**src/rtl/svreal_float_pkg.sv**
```systemverilog
// Shared definitions for the fixed-point to IEEE-754 binary32 converter:
// FSM state encoding and binary32 field constants.
package svreal_float_pkg;

    typedef enum logic [1:0] {
        ST_IDLE = 2'd0,
        ST_NORM = 2'd1,
        ST_PACK = 2'd2,
        ST_HOLD = 2'd3
    } state_t;

    localparam int          F32_BIAS     = 127;
    localparam int          F32_MANT_W   = 23;
    localparam int          F32_EXP_ONES = 255;
    localparam logic [31:0] F32_POS_INF  = 32'h7F80_0000;

endpackage

```
**src/rtl/real_to_float32_round_nearest_even.sv**
```systemverilog
// Combinational mantissa rounding: takes the fraction bits below the
// leading one and produces a 23-bit binary32 mantissa, rounded to nearest
// with ties to even when the fraction is wider than 23 bits.
module round_nearest_even
    import svreal_float_pkg::*;
#(
    parameter int IN_W = 18
) (
    input  logic [IN_W-1:0]       frac,
    output logic [F32_MANT_W-1:0] mant,
    output logic                  carry
);

    generate
        if (IN_W <= F32_MANT_W) begin : g_pad
            // Narrow fractions fit exactly: left-align and zero-pad.
            assign mant  = F32_MANT_W'(frac) << (F32_MANT_W - IN_W);
            assign carry = 1'b0;
        end else begin : g_round
            logic [F32_MANT_W-1:0] top;
            logic                  guard;
            logic                  sticky;
            logic                  round_up;

            assign top   = frac[IN_W-1 -: F32_MANT_W];
            assign guard = frac[IN_W-F32_MANT_W-1];

            if (IN_W > F32_MANT_W + 1) begin : g_sticky
                assign sticky = |frac[IN_W-F32_MANT_W-2:0];
            end else begin : g_no_sticky
                assign sticky = 1'b0;
            end

            // Exact halfway rounds up only when that makes the mantissa even.
            assign round_up      = guard & (sticky | top[0]);
            assign {carry, mant} = {1'b0, top} + {{F32_MANT_W{1'b0}}, round_up};
        end
    endgenerate

endmodule

```
**src/rtl/real_to_float32.sv**
```systemverilog
// Converts a signed fixed-point value (in * 2^EXPONENT) into an IEEE-754
// binary32 word. The magnitude is normalised one bit per cycle, then packed
// with rounding, overflow to infinity and flush-to-zero on underflow.
module real_to_float32
    import svreal_float_pkg::*;
#(
    parameter int WIDTH    = 18,
    parameter int EXPONENT = -16
) (
    input  logic                    clk,
    input  logic                    rst,
    input  logic signed [WIDTH-1:0] in,
    input  logic                    in_valid,
    output logic                    in_ready,
    output logic [31:0]             out,
    output logic                    out_valid,
    input  logic                    out_ready,
    output logic                    busy
);

    localparam int S_W   = $clog2(WIDTH + 2);
    // Wide enough that WIDTH + EXPONENT + bias + carry never wraps.
    localparam int EXP_W = 34;

    localparam logic signed [EXP_W-1:0] EXP_CONST =
        EXP_W'(EXPONENT) + EXP_W'(WIDTH + F32_BIAS);
    localparam logic signed [EXP_W-1:0] E_MAX  = EXP_W'(F32_EXP_ONES);
    localparam logic signed [EXP_W-1:0] E_ZERO = '0;

    state_t state, state_next;

    logic                  sign_r;
    logic [WIDTH:0]        mag;
    logic [S_W-1:0]        s;

    logic signed [WIDTH:0] in_ext;
    logic [WIDTH:0]        in_abs;
    logic                  in_zero;

    logic [F32_MANT_W-1:0] rnd_mant;
    logic                  rnd_carry;
    logic signed [EXP_W-1:0] e_pre;
    logic signed [EXP_W-1:0] e_rnd;

    // Final field assembly with overflow/underflow saturation.
    function automatic logic [31:0] pack_result(
        input logic                    sgn,
        input logic                    nonzero,
        input logic signed [EXP_W-1:0] e,
        input logic [F32_MANT_W-1:0]   m
    );
        logic [31:0] r;
        if (!nonzero || e <= E_ZERO) begin
            r = '0;
        end else if (e >= E_MAX) begin
            r = F32_POS_INF | {sgn, 31'b0};
        end else begin
            r = {sgn, e[7:0], m};
        end
        return r;
    endfunction

    // The extra magnitude bit makes |most-negative| representable exactly.
    assign in_ext  = {in[WIDTH-1], in};
    assign in_abs  = in_ext[WIDTH] ? -in_ext : in_ext;
    assign in_zero = (in == '0);

    round_nearest_even #(
        .IN_W (WIDTH)
    ) u_round (
        .frac  (mag[WIDTH-1:0]),
        .mant  (rnd_mant),
        .carry (rnd_carry)
    );

    assign e_pre = EXP_CONST - $signed({{(EXP_W-S_W){1'b0}}, s});
    assign e_rnd = e_pre + $signed({{(EXP_W-1){1'b0}}, rnd_carry});

    // State register.
    always_ff @(posedge clk) begin
        if (rst) begin
            state <= ST_IDLE;
        end else begin
            state <= state_next;
        end
    end

    // Next-state selection: zero skips normalisation entirely.
    always_comb begin
        state_next = state;
        case (state)
            ST_IDLE: if (in_valid) state_next = in_zero ? ST_PACK : ST_NORM;
            ST_NORM: if (mag[WIDTH]) state_next = ST_PACK;
            ST_PACK: state_next = ST_HOLD;
            ST_HOLD: if (out_ready) state_next = ST_IDLE;
            default: state_next = ST_IDLE;
        endcase
    end

    // Handshake and status outputs decoded from the state.
    always_comb begin
        in_ready  = (state == ST_IDLE);
        out_valid = (state == ST_HOLD);
        busy      = (state != ST_IDLE);
    end

    // Datapath: capture, normalise by single-bit shifts, then pack the result.
    always_ff @(posedge clk) begin
        if (rst) begin
            sign_r <= 1'b0;
            mag    <= '0;
            s      <= '0;
            out    <= '0;
        end else begin
            case (state)
                ST_IDLE: begin
                    if (in_valid) begin
                        sign_r <= in[WIDTH-1];
                        mag    <= in_abs;
                        s      <= '0;
                    end
                end
                ST_NORM: begin
                    if (!mag[WIDTH]) begin
                        mag <= mag << 1;
                        s   <= s + S_W'(1);
                    end
                end
                ST_PACK: begin
                    // A normalised nonzero magnitude always has its top bit set.
                    out <= pack_result(sign_r, mag[WIDTH], e_rnd, rnd_mant);
                end
                default: ;
            endcase
        end
    end

endmodule

```
**config.mk**
```make
export PLATFORM = ihp-sg13g2
export DESIGN_NAME = real_to_float32
export DESIGN_NICKNAME = d
export VERILOG_FILES = /design/src/rtl/svreal_float_pkg.sv /design/src/rtl/real_to_float32_round_nearest_even.sv /design/src/rtl/real_to_float32.sv
export SDC_FILE = /design/constraint.sdc
export NUM_CORES = 1
export LEC_CHECK = 0
export ABC_AREA = 1
export ABC_CLOCK_PERIOD_IN_PS = 1450
export BUFFER_PORTS_ARGS = -buffer_cell sg13g2_buf_4
export CAP_MARGIN = 5
export CORE_ASPECT_RATIO = 0.5
export CORE_MARGIN = 24
export CORE_UTILIZATION = 39
export DETAILED_ROUTE_END_ITERATION = 10
export PLACE_DENSITY = 0.62
export SLEW_MARGIN = 20
export SYNTH_ARGS = -nofsm -noshare
export SYNTH_HDL_FRONTEND = slang
export SYNTH_SLANG_ARGS = --single-unit
```
**constraint.sdc**
```tcl
create_clock -name clk -period 1.45 [get_ports clk]
set_input_delay 0.2175 -clock clk [delete_from_list [all_inputs] [get_ports clk]]
set_output_delay 0.2175 -clock clk [all_outputs]
set_load 0.005 [all_outputs]
```
==> impl_metrics.py, run 1 <==
metrics = {
    "final_layout": {
        "areaGrowthSynthToFinish_pct": 36.8,
        "nets": 493,
        "fillers": 689,
        "drive_gt1_share_pct": 17.4,
        "instances_no_fill": 472,
        "num_antenna_cells": 0,
    },
    "power_and_ir_drop": {
        "ir_drop_mv": 8.64,
        "power.density_nw_per_um2": 501,
        "p_total_uw": 3310,
        "leakagePower_uw": 0.360,
    },
    "logic_synthesis": {
        "synth_comb_area_leader": "simple AND/OR/NAND/NOR gates",
        "synth_xor_xnor_area_share_pct": 0.301,
        "yosysWarnings": 1,
        "ys.flop_type": "dfrbpq_1",
        "synth_top_area_share_pct": 53.8,
        "synth-simple-area-share_pct": 20.8,
        "seq_area_frac_synth_pct": 53.8,
        "yosys-top-cells-area": "dfrbpq_1 54%, a22oi_1 8.3%, a21oi_1 6.8%",
        "yosys-top-cells-count": "53 x dfrbpq_1, 40 x nor2_1, 37 x a22oi_1",
        "syn_avg_cell_area_um2": 15.6,
        "synth.distinct_cells": 22,
        "synth-compound-area-share_pct": 18.2,
        "synthMuxAreaShare_pct": 0,
        "syn-cell-area_um2": 4830,
        "synth-seq-cells": 53,
        "yosysTopAreaCell": "dfrbpq_1",
        "yosys.cell_count.top_type": "dfrbpq_1",
        "netlist_instances": 310,
    },
    "route": {
        "drtPass1Iterations": 4,
        "drc": 0,
        "wl_per_cell_um": 22.9,
        "routed-via-count": 2535,
        "drt_wl_total_um": 10800,
        "metal2Wirelength_um": 5510,
        "ant_nets": 0,
        "drt-initial-drc-count": 129,
        "vias_per_cell": 5.37,
        "dr_wl_metal3_um": 5200,
        "wl_metal4_um": 89,
    },
    "flow_run": {
        "drv_cap": 0,
    },
    "global_routing": {
        "grt_first_pass_wirelength_um": 16500,
        "grt_pass1_vias": 2604,
        "grtUsageTotal_pct": 5.48,
        "antenna_found_initial": 0,
        "grt-ovfl-total": 0,
        "grt_max_degree": 9,
    },
    "placement": {
        "placedCellCount": 439,
        "gp_congestion": 0.536,
        "hpwl_um": 8760,
        "port_buffers": 51,
        "place_ws_ps": -169,
    },
    "floorplanning": {
        "core_um2": 11900,
        "num_rows": 20,
        "die_y_um": 127,
        "die_area_um2": 26000,
        "io_pins": 57,
        "nWellTaps": 0,
        "start_util_pct": 40.7,
        "die_width_um": 205,
    },
    "clock_tree": {
        "htreeDepth": 3,
        "clk_root_buffer_cell": "buf_8",
        "cts_buffers": 9,
        "cts_buffer_depth": 2,
        "clkTransAtPathRegs_ps": 30,
        "cts_tree": "done",
        "cts_num_sinks": 53,
        "hold_buffers": 0,
        "clkLatencyLatePin_ps": 170,
    },
    "sta": {
        "fin_crit_ps": 1490,
        "period_share_pct": 103,
        "setup_violations": 2,
        "fin_skew_ps": 3.65,
        "tns_ps": -67.4,
        "drv_fanout": 0,
        "tightest_slew_ps": 244,
        "max_freq_mhz": 672,
        "slew_headroom_pct": 90.3,
        "rsz0062_at_grt": "true",
        "drv_slew": 0,
        "finalHoldViolCount": 0,
        "fin_ws_ps": -39.0,
    },
    "run_status": {
        "status": "finished with violations",
        "violations": "negative setup slack",
    },
    "worst_hold_path": {
        "hp-class": "in2reg",
    },
    "setup_path": {
        "crit_path_start_kind": "primary input",
        "cp.required_ps": 1500,
        "arrival_ps": 1540,
        "critPathCaptureType": "flip-flop",
        "cp_max_fo": 3,
        "path_class": "in2reg",
    },
}
[registers in the layout, indices dropped and copies added, names as in the netlist]
signal / cells
mag: 19
out: 26
s: 5
sign_r: 1
state: 2
[worst max-delay path, stage by stage]
cell     delay, ps
buf_16          60
nor2_2          60
nand4_1        160
nor3_2         160
buf_1          110
nand3_1        140
nor3_2         100
nand3_1        160
nor3_2         100
nand3_1        110
nand2_2         60
nand2_2         50
a21oi_2         50
[worst paths after layout]
path	from	endpoint	slack [ps]	cells after the start
worst max-delay path	in[1]	state[1]	-40	13
worst min-delay path	rst	out[29]	200	2
worst max register to register	state[0]	mag[2]	160	8
worst min register to register	s[0]	s[0]	300	1
[cell usage in the layout, fill, tap and decap left out]
cell type / instances
tiehi: 53
nor3_1: 10
dfrbpq_1: 53
buf_1: 60
nor2_2: 4
xnor2_1: 1
tielo: 5
nand3b_1: 9
nand2_1: 14
a22oi_1: 37
a21o_1: 1
nand4_1: 4
a21oi_2: 4
nor3_2: 4
a221oi_1: 2
nand2_2: 3
inv_2: 2
nor2b_1: 5
inv_1: 30
nand2b_1: 2
nand3_1: 21
buf_2: 4
buf_16: 1
a21oi_1: 32
o21ai_1: 12
nor2_1: 39
buf_8: 9
buf_4: 51
[per-stage QoR]
step                      utilization (%)  hold WS, ps  area (µm²)
after floorplan                         -          267        5240
after global placement               51.8          281        6150
after detailed placement             51.8          295        6150
after CTS                            53.7          197        6380
after global routing                 55.7          192        6610
final                                55.7          200        6610
[per-layer routing]
metal	track usage, %	vias to the layer above	share of wire (%)
Metal3	9.81	28	48
Metal5	0	-	0
Metal2	12.4	1121	51
Metal1	-	1386	-
Metal4	0	0	0.82
[power by group]
part / internal [µW] / total (µW) / switching (µW)
Sequential: 2080 / 2120 / 44.5
Combinational: 148 / 376 / 228
Clock: 463 / 816 / 352
Total: 2690 / 3310 / 625
[cell families after synthesis]
kind of cell    count (synthesis)
simple gates                  115
buf+inv                        51
other cells                     2
xor+xnor                        1
compound gates                 88
flops                          53
[area by class of cell]
class	count	area [µm²]	area share [%]
multi-input combinational	204	1950	29.4
clock inverter	3	16.3	0.247
sequential	53	2600	39.3
clock buffer	9	212	3.21
timing repair buffer	116	1260	19.0
tie	58	421	6.37
inverter	29	161	2.44
[repair_timing]
item,4_1_cts,5_1_grt
resized for setup,0,14
setup buffers,0,22
endpoints found under the setup margin,0,8
Power figures use the tool's default switching activity.
==> run 2: changes to the inputs <==
--- a/config.mk
+++ b/config.mk
@@ -5,15 +5,17 @@
 export SDC_FILE = /design/constraint.sdc
 export NUM_CORES = 1
 export LEC_CHECK = 0
-export ABC_AREA = 1
+export ABC_AREA = 0
 export ABC_CLOCK_PERIOD_IN_PS = 1450
 export BUFFER_PORTS_ARGS = -buffer_cell sg13g2_buf_4
 export CAP_MARGIN = 5
 export CORE_ASPECT_RATIO = 0.5
 export CORE_MARGIN = 24
 export CORE_UTILIZATION = 39
+export CTS_BUF_LIST = sg13g2_buf_4 sg13g2_buf_8 sg13g2_buf_16
 export DETAILED_ROUTE_END_ITERATION = 10
-export PLACE_DENSITY = 0.62
+export PLACE_DENSITY = 0.61
+export SKIP_CTS_REPAIR_TIMING = 1
 export SLEW_MARGIN = 20
 export SYNTH_ARGS = -nofsm -noshare
 export SYNTH_HDL_FRONTEND = slang
==> run 2 against run 1 <==
Compared with the run above:
- the flow now finishes without violations
- sequential cell count did not move
- cell area fell by 0.63%
- worst hold slack got worse by 4.8 ps
==> impl_metrics.py, run 2 <==
metrics = {
    "run_status": {
        "status": "finished clean",
    },
    "power_and_ir_drop": {
        "p_comb_share_pct": 7.6,
        "p_seq_share_pct": 66.5,
        "p_sw_uw": 500,
        "internal_power_uw": 2600,
        "clockPowerShare_pct": 25.9,
        "ir_drop_mv": 5.22,
        "power.share.switching_pct": 16.1,
        "leakagePower_uw": 0.389,
        "power.density_nw_per_um2": 472,
    },
    "setup_path": {
        "reg2reg_setup_slack_ps": 250,
        "cpMostUsedCell": "a22oi_1",
        "r2r_end": "mag[2]",
        "cp_max_fo": 8,
        "critPathCaptureType": "flip-flop",
        "arrival_ps": 1240,
        "crit_path_start_kind": "flip-flop",
        "cp_slowest_cell": "a22oi_1",
        "r2r_cells": 5,
        "regToRegStartpoint": "state[0]",
        "cp.required_ps": 1490,
        "crit_chain": "nor2_1 -> a22oi_1 -> buf_2 -> a22oi_1 -> a21oi_1",
        "max_stage_delay_ps": 310,
        "path_class": "reg2reg",
    },
    "floorplanning": {
        "core_um2": 12300,
        "die_width_um": 211,
        "die_y_um": 130,
        "io_pins": 57,
        "nWellTaps": 0,
        "num_rows": 20,
        "die_area_um2": 27400,
        "start_util_pct": 42.2,
    },
    "logic_synthesis": {
        "synth_xor_xnor_area_share_pct": 4.19,
        "synthMuxAreaShare_pct": 1.05,
        "synth_top_area_share_pct": 49.9,
        "yosys-top-cells-area": "dfrbpq_1 50%, a21oi_1 8.0%, nand2_1 5.0%",
        "synth_comb_area_leader": "simple AND/OR/NAND/NOR gates",
        "yosys.cell_count.top_type": "dfrbpq_1",
        "seq_area_frac_synth_pct": 49.9,
        "netlist_instances": 326,
        "yosysTopAreaCell": "dfrbpq_1",
        "synth-compound-area-share_pct": 17.3,
        "ys.flop_type": "dfrbpq_1",
        "synth.distinct_cells": 33,
        "synth-simple-area-share_pct": 21.3,
        "synth-seq-cells": 53,
        "syn-cell-area_um2": 5200,
        "yosys-top-cells-count": "53 x dfrbpq_1, 46 x a21oi_1, 36 x nand2_1",
        "yosysWarnings": 1,
        "syn_avg_cell_area_um2": 16.0,
    },
    "route": {
        "routed-via-count": 2504,
        "wl_per_cell_um": 23.0,
        "drt_wl_total_um": 10300,
        "metal2Wirelength_um": 5900,
        "wl_metal4_um": 60,
        "vias_per_cell": 5.60,
        "dr_wl_metal3_um": 4340,
        "drc": 0,
        "drt-initial-drc-count": 83,
        "drtPass1Iterations": 5,
        "ant_nets": 0,
    },
    "sta": {
        "fin_crit_ps": 1200,
        "rsz0062_at_grt": "false",
        "hold_ws_ps": 195,
        "period_share_pct": 82.5,
        "setup_violations": 0,
        "drv_fanout": 0,
        "tightest_slew_ps": 349,
        "max_freq_mhz": 836,
        "tns_ps": 0,
        "slew_headroom_pct": 86.1,
        "drv_slew": 0,
        "finalHoldViolCount": 0,
        "fin_skew_ps": 2.82,
    },
    "worst_hold_path": {
        "min-delay-start": "rst",
        "hp-class": "in2reg",
        "hold_end": "mag[17]",
        "holdPathStages": 2,
    },
    "placement": {
        "gp_congestion": 0.490,
        "placedCellCount": 435,
        "port_buffers": 51,
        "hpwl_um": 8560,
    },
    "final_layout": {
        "nets": 468,
        "largest_reg_flops": 26,
        "layout_common_cells": "53 x dfrbpq_1, 53 x tiehi, 51 x buf_4",
        "fillers": 726,
        "multi_input_area_um2": 2280,
        "reg.largest.list": "out (26), mag (19), s (5)",
        "top_register": "out",
        "drive_gt1_share_pct": 14.8,
        "instances_no_fill": 447,
        "seq_area_um2": 2600,
        "areaGrowthSynthToFinish_pct": 26.3,
        "num_antenna_cells": 0,
    },
    "global_routing": {
        "grt_first_pass_wirelength_um": 17000,
        "grt-ovfl-total": 0,
        "grt_pass1_vias": 2641,
        "grtUsageTotal_pct": 5.19,
        "antenna_found_initial": 0,
        "grt_max_degree": 9,
    },
    "clock_tree": {
        "cts_num_sinks": 53,
        "htreeDepth": 3,
        "clkLatencyLatePin_ps": 170,
        "cts_buffer_depth": 2,
        "cts_tree": "done",
        "cts_buffers": 9,
        "clk_root_buffer_cell": "buf_8",
        "clkTransAtPathRegs_ps": 30,
    },
    "flow_run": {
        "drv_cap": 0,
    },
}
==> run 2: cell types whose count changed after synthesis, sizes merged, moves of 8 or more <==
cell   before  now
inv        29    8
buf        22   31
a22oi      37   23
a21oi      36   47
xnor2       1    9
nor2       43   16
nand2      17   36
==> run 2: per-stage QoR <==
| step | setup slack (ps) | util, % | total power (µW) | area [µm²] |
|---|---|---|---|---|
| after floorplan | 387 | - | 2220 | 5610 |
| after global placement | 224 | 51.4 | 2310 | 6340 |
| after detailed placement | 135 | 51.4 | 2310 | 6340 |
| after CTS | 239 | 53.2 | 3130 | 6570 |
| after global routing | 116 | 53.2 | 3210 | 6570 |
| final | 254 | 53.2 | 3100 | 6570 |
==> run 2: layout make-up <==
type	count	area share [%]
inverter	8	0.663
clock inverter	3	0.249
sequential	53	39.5
tie	58	6.41
timing repair buffer	84	15.2
multi-input combinational	232	34.7
clock buffer	9	3.23
==> run 2: critical path, delay by kind of cell (launching register included) <==
family	cells	cell delay [ps]
simple gates	1	120
compound gates	3	500
buf+inv	1	210
flops	1	240
==> run 2: worst max path at each step <==
stage | start | endpoint | slack (ps)
4_1_cts | state[0] | mag[2] | 240
3_3_place_gp | in[3] | state[0] | 220
2_1_floorplan | in[3] | mag[16] | 390
3_5_place_dp | in[3] | state[0] | 140
6_report | state[0] | mag[2] | 250
5_1_grt | state[1] | mag[2] | 120
==> run 2: power groups by stage <==
| stage | sequential, µW | clock (µW) | combinational [µW] |
|---|---|---|---|
| detailed placement | 2080 | 0 | 232 |
| global placement | 2080 | 0 | 228 |
| floorplan | 2070 | 0 | 154 |
| global route | 2060 | 882 | 265 |
| finish | 2060 | 803 | 236 |
| CTS | 2060 | 835 | 233 |
==> run 2: metal layers <==
layer   GRT usage [%]  share of wire, %  up-vias
Metal4              0              0.58        0
Metal5              0                 0        -
Metal3           8.19                42       18
Metal2           13.1                57     1112
Metal1              -                 -     1374
==> run 2: cell families after synthesis <==
| family | Yosys count |
|---|---|
| buf+inv | 39 |
| compound gates | 91 |
| mux | 3 |
| xor+xnor | 15 |
| simple gates | 123 |
| flops | 53 |
| other cells | 2 |
==> run 3: changes to the inputs <==
--- a/config.mk
+++ b/config.mk
@@ -6,7 +6,7 @@
 export NUM_CORES = 1
 export LEC_CHECK = 0
 export ABC_AREA = 0
-export ABC_CLOCK_PERIOD_IN_PS = 1450
+export ABC_CLOCK_PERIOD_IN_PS = 1200
 export BUFFER_PORTS_ARGS = -buffer_cell sg13g2_buf_4
 export CAP_MARGIN = 5
 export CORE_ASPECT_RATIO = 0.5
@@ -14,7 +14,7 @@
 export CORE_UTILIZATION = 39
 export CTS_BUF_LIST = sg13g2_buf_4 sg13g2_buf_8 sg13g2_buf_16
 export DETAILED_ROUTE_END_ITERATION = 10
-export PLACE_DENSITY = 0.61
+export PLACE_DENSITY = 0.59
 export SKIP_CTS_REPAIR_TIMING = 1
 export SLEW_MARGIN = 20
 export SYNTH_ARGS = -nofsm -noshare
==> constraint.sdc (replaced) <==
create_clock -name clk -period 1.2 [get_ports clk]
set_input_delay 0.18 -clock clk [delete_from_list [all_inputs] [get_ports clk]]
set_output_delay 0.18 -clock clk [all_outputs]
set_load 0.005 [all_outputs]
==> run 3 against run 2 <==
Compared with the run above:
- die area unchanged
- non-clock buffer count up 3
- sequential cell count unchanged
- critical endpoint unchanged
- highest routed layer unchanged
==> impl_metrics.py, run 3 (same netlist as run 2, synthesis figures left out) <==
metrics = {
    "run_status": {
        "status": "finished clean",
    },
    "route": {
        "vias_per_cell": 5.53,
        "drtPass1Iterations": 4,
        "drt_wl_total_um": 10300,
        "drc": 0,
        "wl_per_cell_um": 22.9,
        "routed-via-count": 2489,
        "drt-initial-drc-count": 75,
        "ant_nets": 0,
    },
    "placement": {
        "placedCellCount": 438,
        "gp_congestion": 0.494,
        "port_buffers": 51,
        "hpwl_um": 8420,
    },
    "sta": {
        "finalHoldViolCount": 0,
        "setup_violations": 0,
        "fin_crit_ps": 1100,
        "period_share_pct": 92.0,
        "rsz0062_at_grt": "true",
        "max_freq_mhz": 905,
        "slew_headroom_pct": 90.6,
        "drv_fanout": 0,
        "hold_ws_ps": 179,
        "drv_slew": 0,
        "tns_ps": 0,
        "tightest_slew_ps": 235,
        "fin_skew_ps": 1.93,
    },
    "clock_tree": {
        "clkTransAtPathRegs_ps": 30,
        "cts_num_sinks": 53,
        "clkLatencyLatePin_ps": 180,
        "htreeDepth": 3,
        "clk_root_buffer_cell": "buf_8",
        "cts_buffers": 9,
        "cts_buffer_depth": 2,
        "cts_tree": "done",
    },
    "worst_hold_path": {
        "hp-class": "in2reg",
    },
    "global_routing": {
        "grt_use_metal3_pct": 8.42,
        "busiest_layer": "Metal2",
        "grtUsageTotal_pct": 5.17,
        "grt_first_pass_wirelength_um": 16900,
        "grt_max_degree": 9,
        "grt_use_metal2_pct": 12.7,
        "grt-ovfl-total": 0,
        "use_metal4_pct": 0,
        "grt_pass1_vias": 2681,
        "antenna_found_initial": 0,
    },
    "floorplanning": {
        "core_um2": 12300,
        "io_pins": 57,
        "nWellTaps": 0,
        "die_width_um": 211,
        "die_y_um": 130,
        "start_util_pct": 42.2,
        "die_area_um2": 27400,
        "num_rows": 20,
    },
    "final_layout": {
        "layout_common_cells": "53 x dfrbpq_1, 53 x tiehi, 51 x buf_4",
        "drive_gt1_share_pct": 17.1,
        "instances_no_fill": 450,
        "final_core_utilization_pct": 54.2,
        "top_register": "out",
        "nets": 471,
        "largest_reg_flops": 26,
        "num_antenna_cells": 0,
        "reg.largest.list": "out (26), mag (19), s (5)",
        "areaGrowthSynthToFinish_pct": 28.6,
    },
    "setup_path": {
        "timing.critical_path.to": "mag[2]",
        "crit_chain": "nor2_2 -> a22oi_1 -> buf_8 -> buf_2 -> a22oi_1 -> a21oi_1",
        "regToRegStartpoint": "state[1]",
        "r2r_cells": 6,
        "crit_path_start_kind": "flip-flop",
        "cp_max_fo": 8,
        "r2r_end": "mag[2]",
        "critPathCaptureType": "flip-flop",
        "max_stage_delay_ps": 290,
        "path_class": "reg2reg",
        "cp.required_ps": 1250,
        "cp_slowest_cell": "dfrbpq_1",
        "cpMostUsedCell": "a22oi_1",
        "startpoint": "state[1]",
        "arrival_ps": 1150,
        "reg2reg_setup_slack_ps": 100,
    },
    "power_and_ir_drop": {
        "p_sw_uw": 613,
        "ir_drop_mv": 5.39,
        "power.density_nw_per_um2": 563,
        "leakagePower_uw": 0.387,
        "clockPowerShare_pct": 25.9,
        "p_comb_share_pct": 8.0,
        "power.share.switching_pct": 16.3,
        "p_total_uw": 3770,
        "internal_power_uw": 3150,
        "p_seq_share_pct": 66.1,
    },
    "flow_run": {
        "drv_cap": 0,
    },
}
run 3: how the worst min path moves through the flow:
stage	from	endpoint	slack, ps	cells past startpoint
final	out_ready	state[1]	180	2
after global routing	out_ready	state[1]	170	2
after CTS	out_ready	state[1]	170	2
after detailed placement	out[17]	out[17]	290	2
after global placement	out[18]	out[18]	290	2
after floorplan	out_ready	state[1]	270	1
run 3: critical path: cells and delay by family (launching register included):
kind                   cells  cell delay, ps
AOI/OAI and AO/OA          3             350
buffers and inverters      2             250
DFF                        1             290
and+or+nand+nor            1              90
run 3: cell type report:
type,count,area [µm²]
Sequential cell,53,2600
Clock buffer,9,212
Clock inverter,3,16.3
Inverter,8,45.4
Timing Repair Buffer,87,1110
Tie cell,58,421
Fill cell,710,5650
Multi-Input combinational cell,232,2290
run 3: power groups by stage:
stage	clock network, µW	registers, µW	logic [µW]
after global placement	0	2510	291
after floorplan	0	2500	186
after detailed placement	0	2510	294
after global routing	1080	2490	340
after CTS	1010	2490	296
final	976	2490	301
run 3: metal layers:
layer / vias to the layer above / wire length, µm
Metal1: 1376 / -
Metal2: 1094 / 5710
Metal3: 19 / 4520
Metal4: 0 / 91
Metal5: - / 0
run 3: per-stage QoR:
stage / instance area [µm²] / worst slack, ps
floorplan: 5610 / 175
global placement: 6440 / -0.679
detailed placement: 6440 / -56.1
CTS: 6670 / 44.7
global route: 6690 / -2.30
finish: 6690 / 95.5
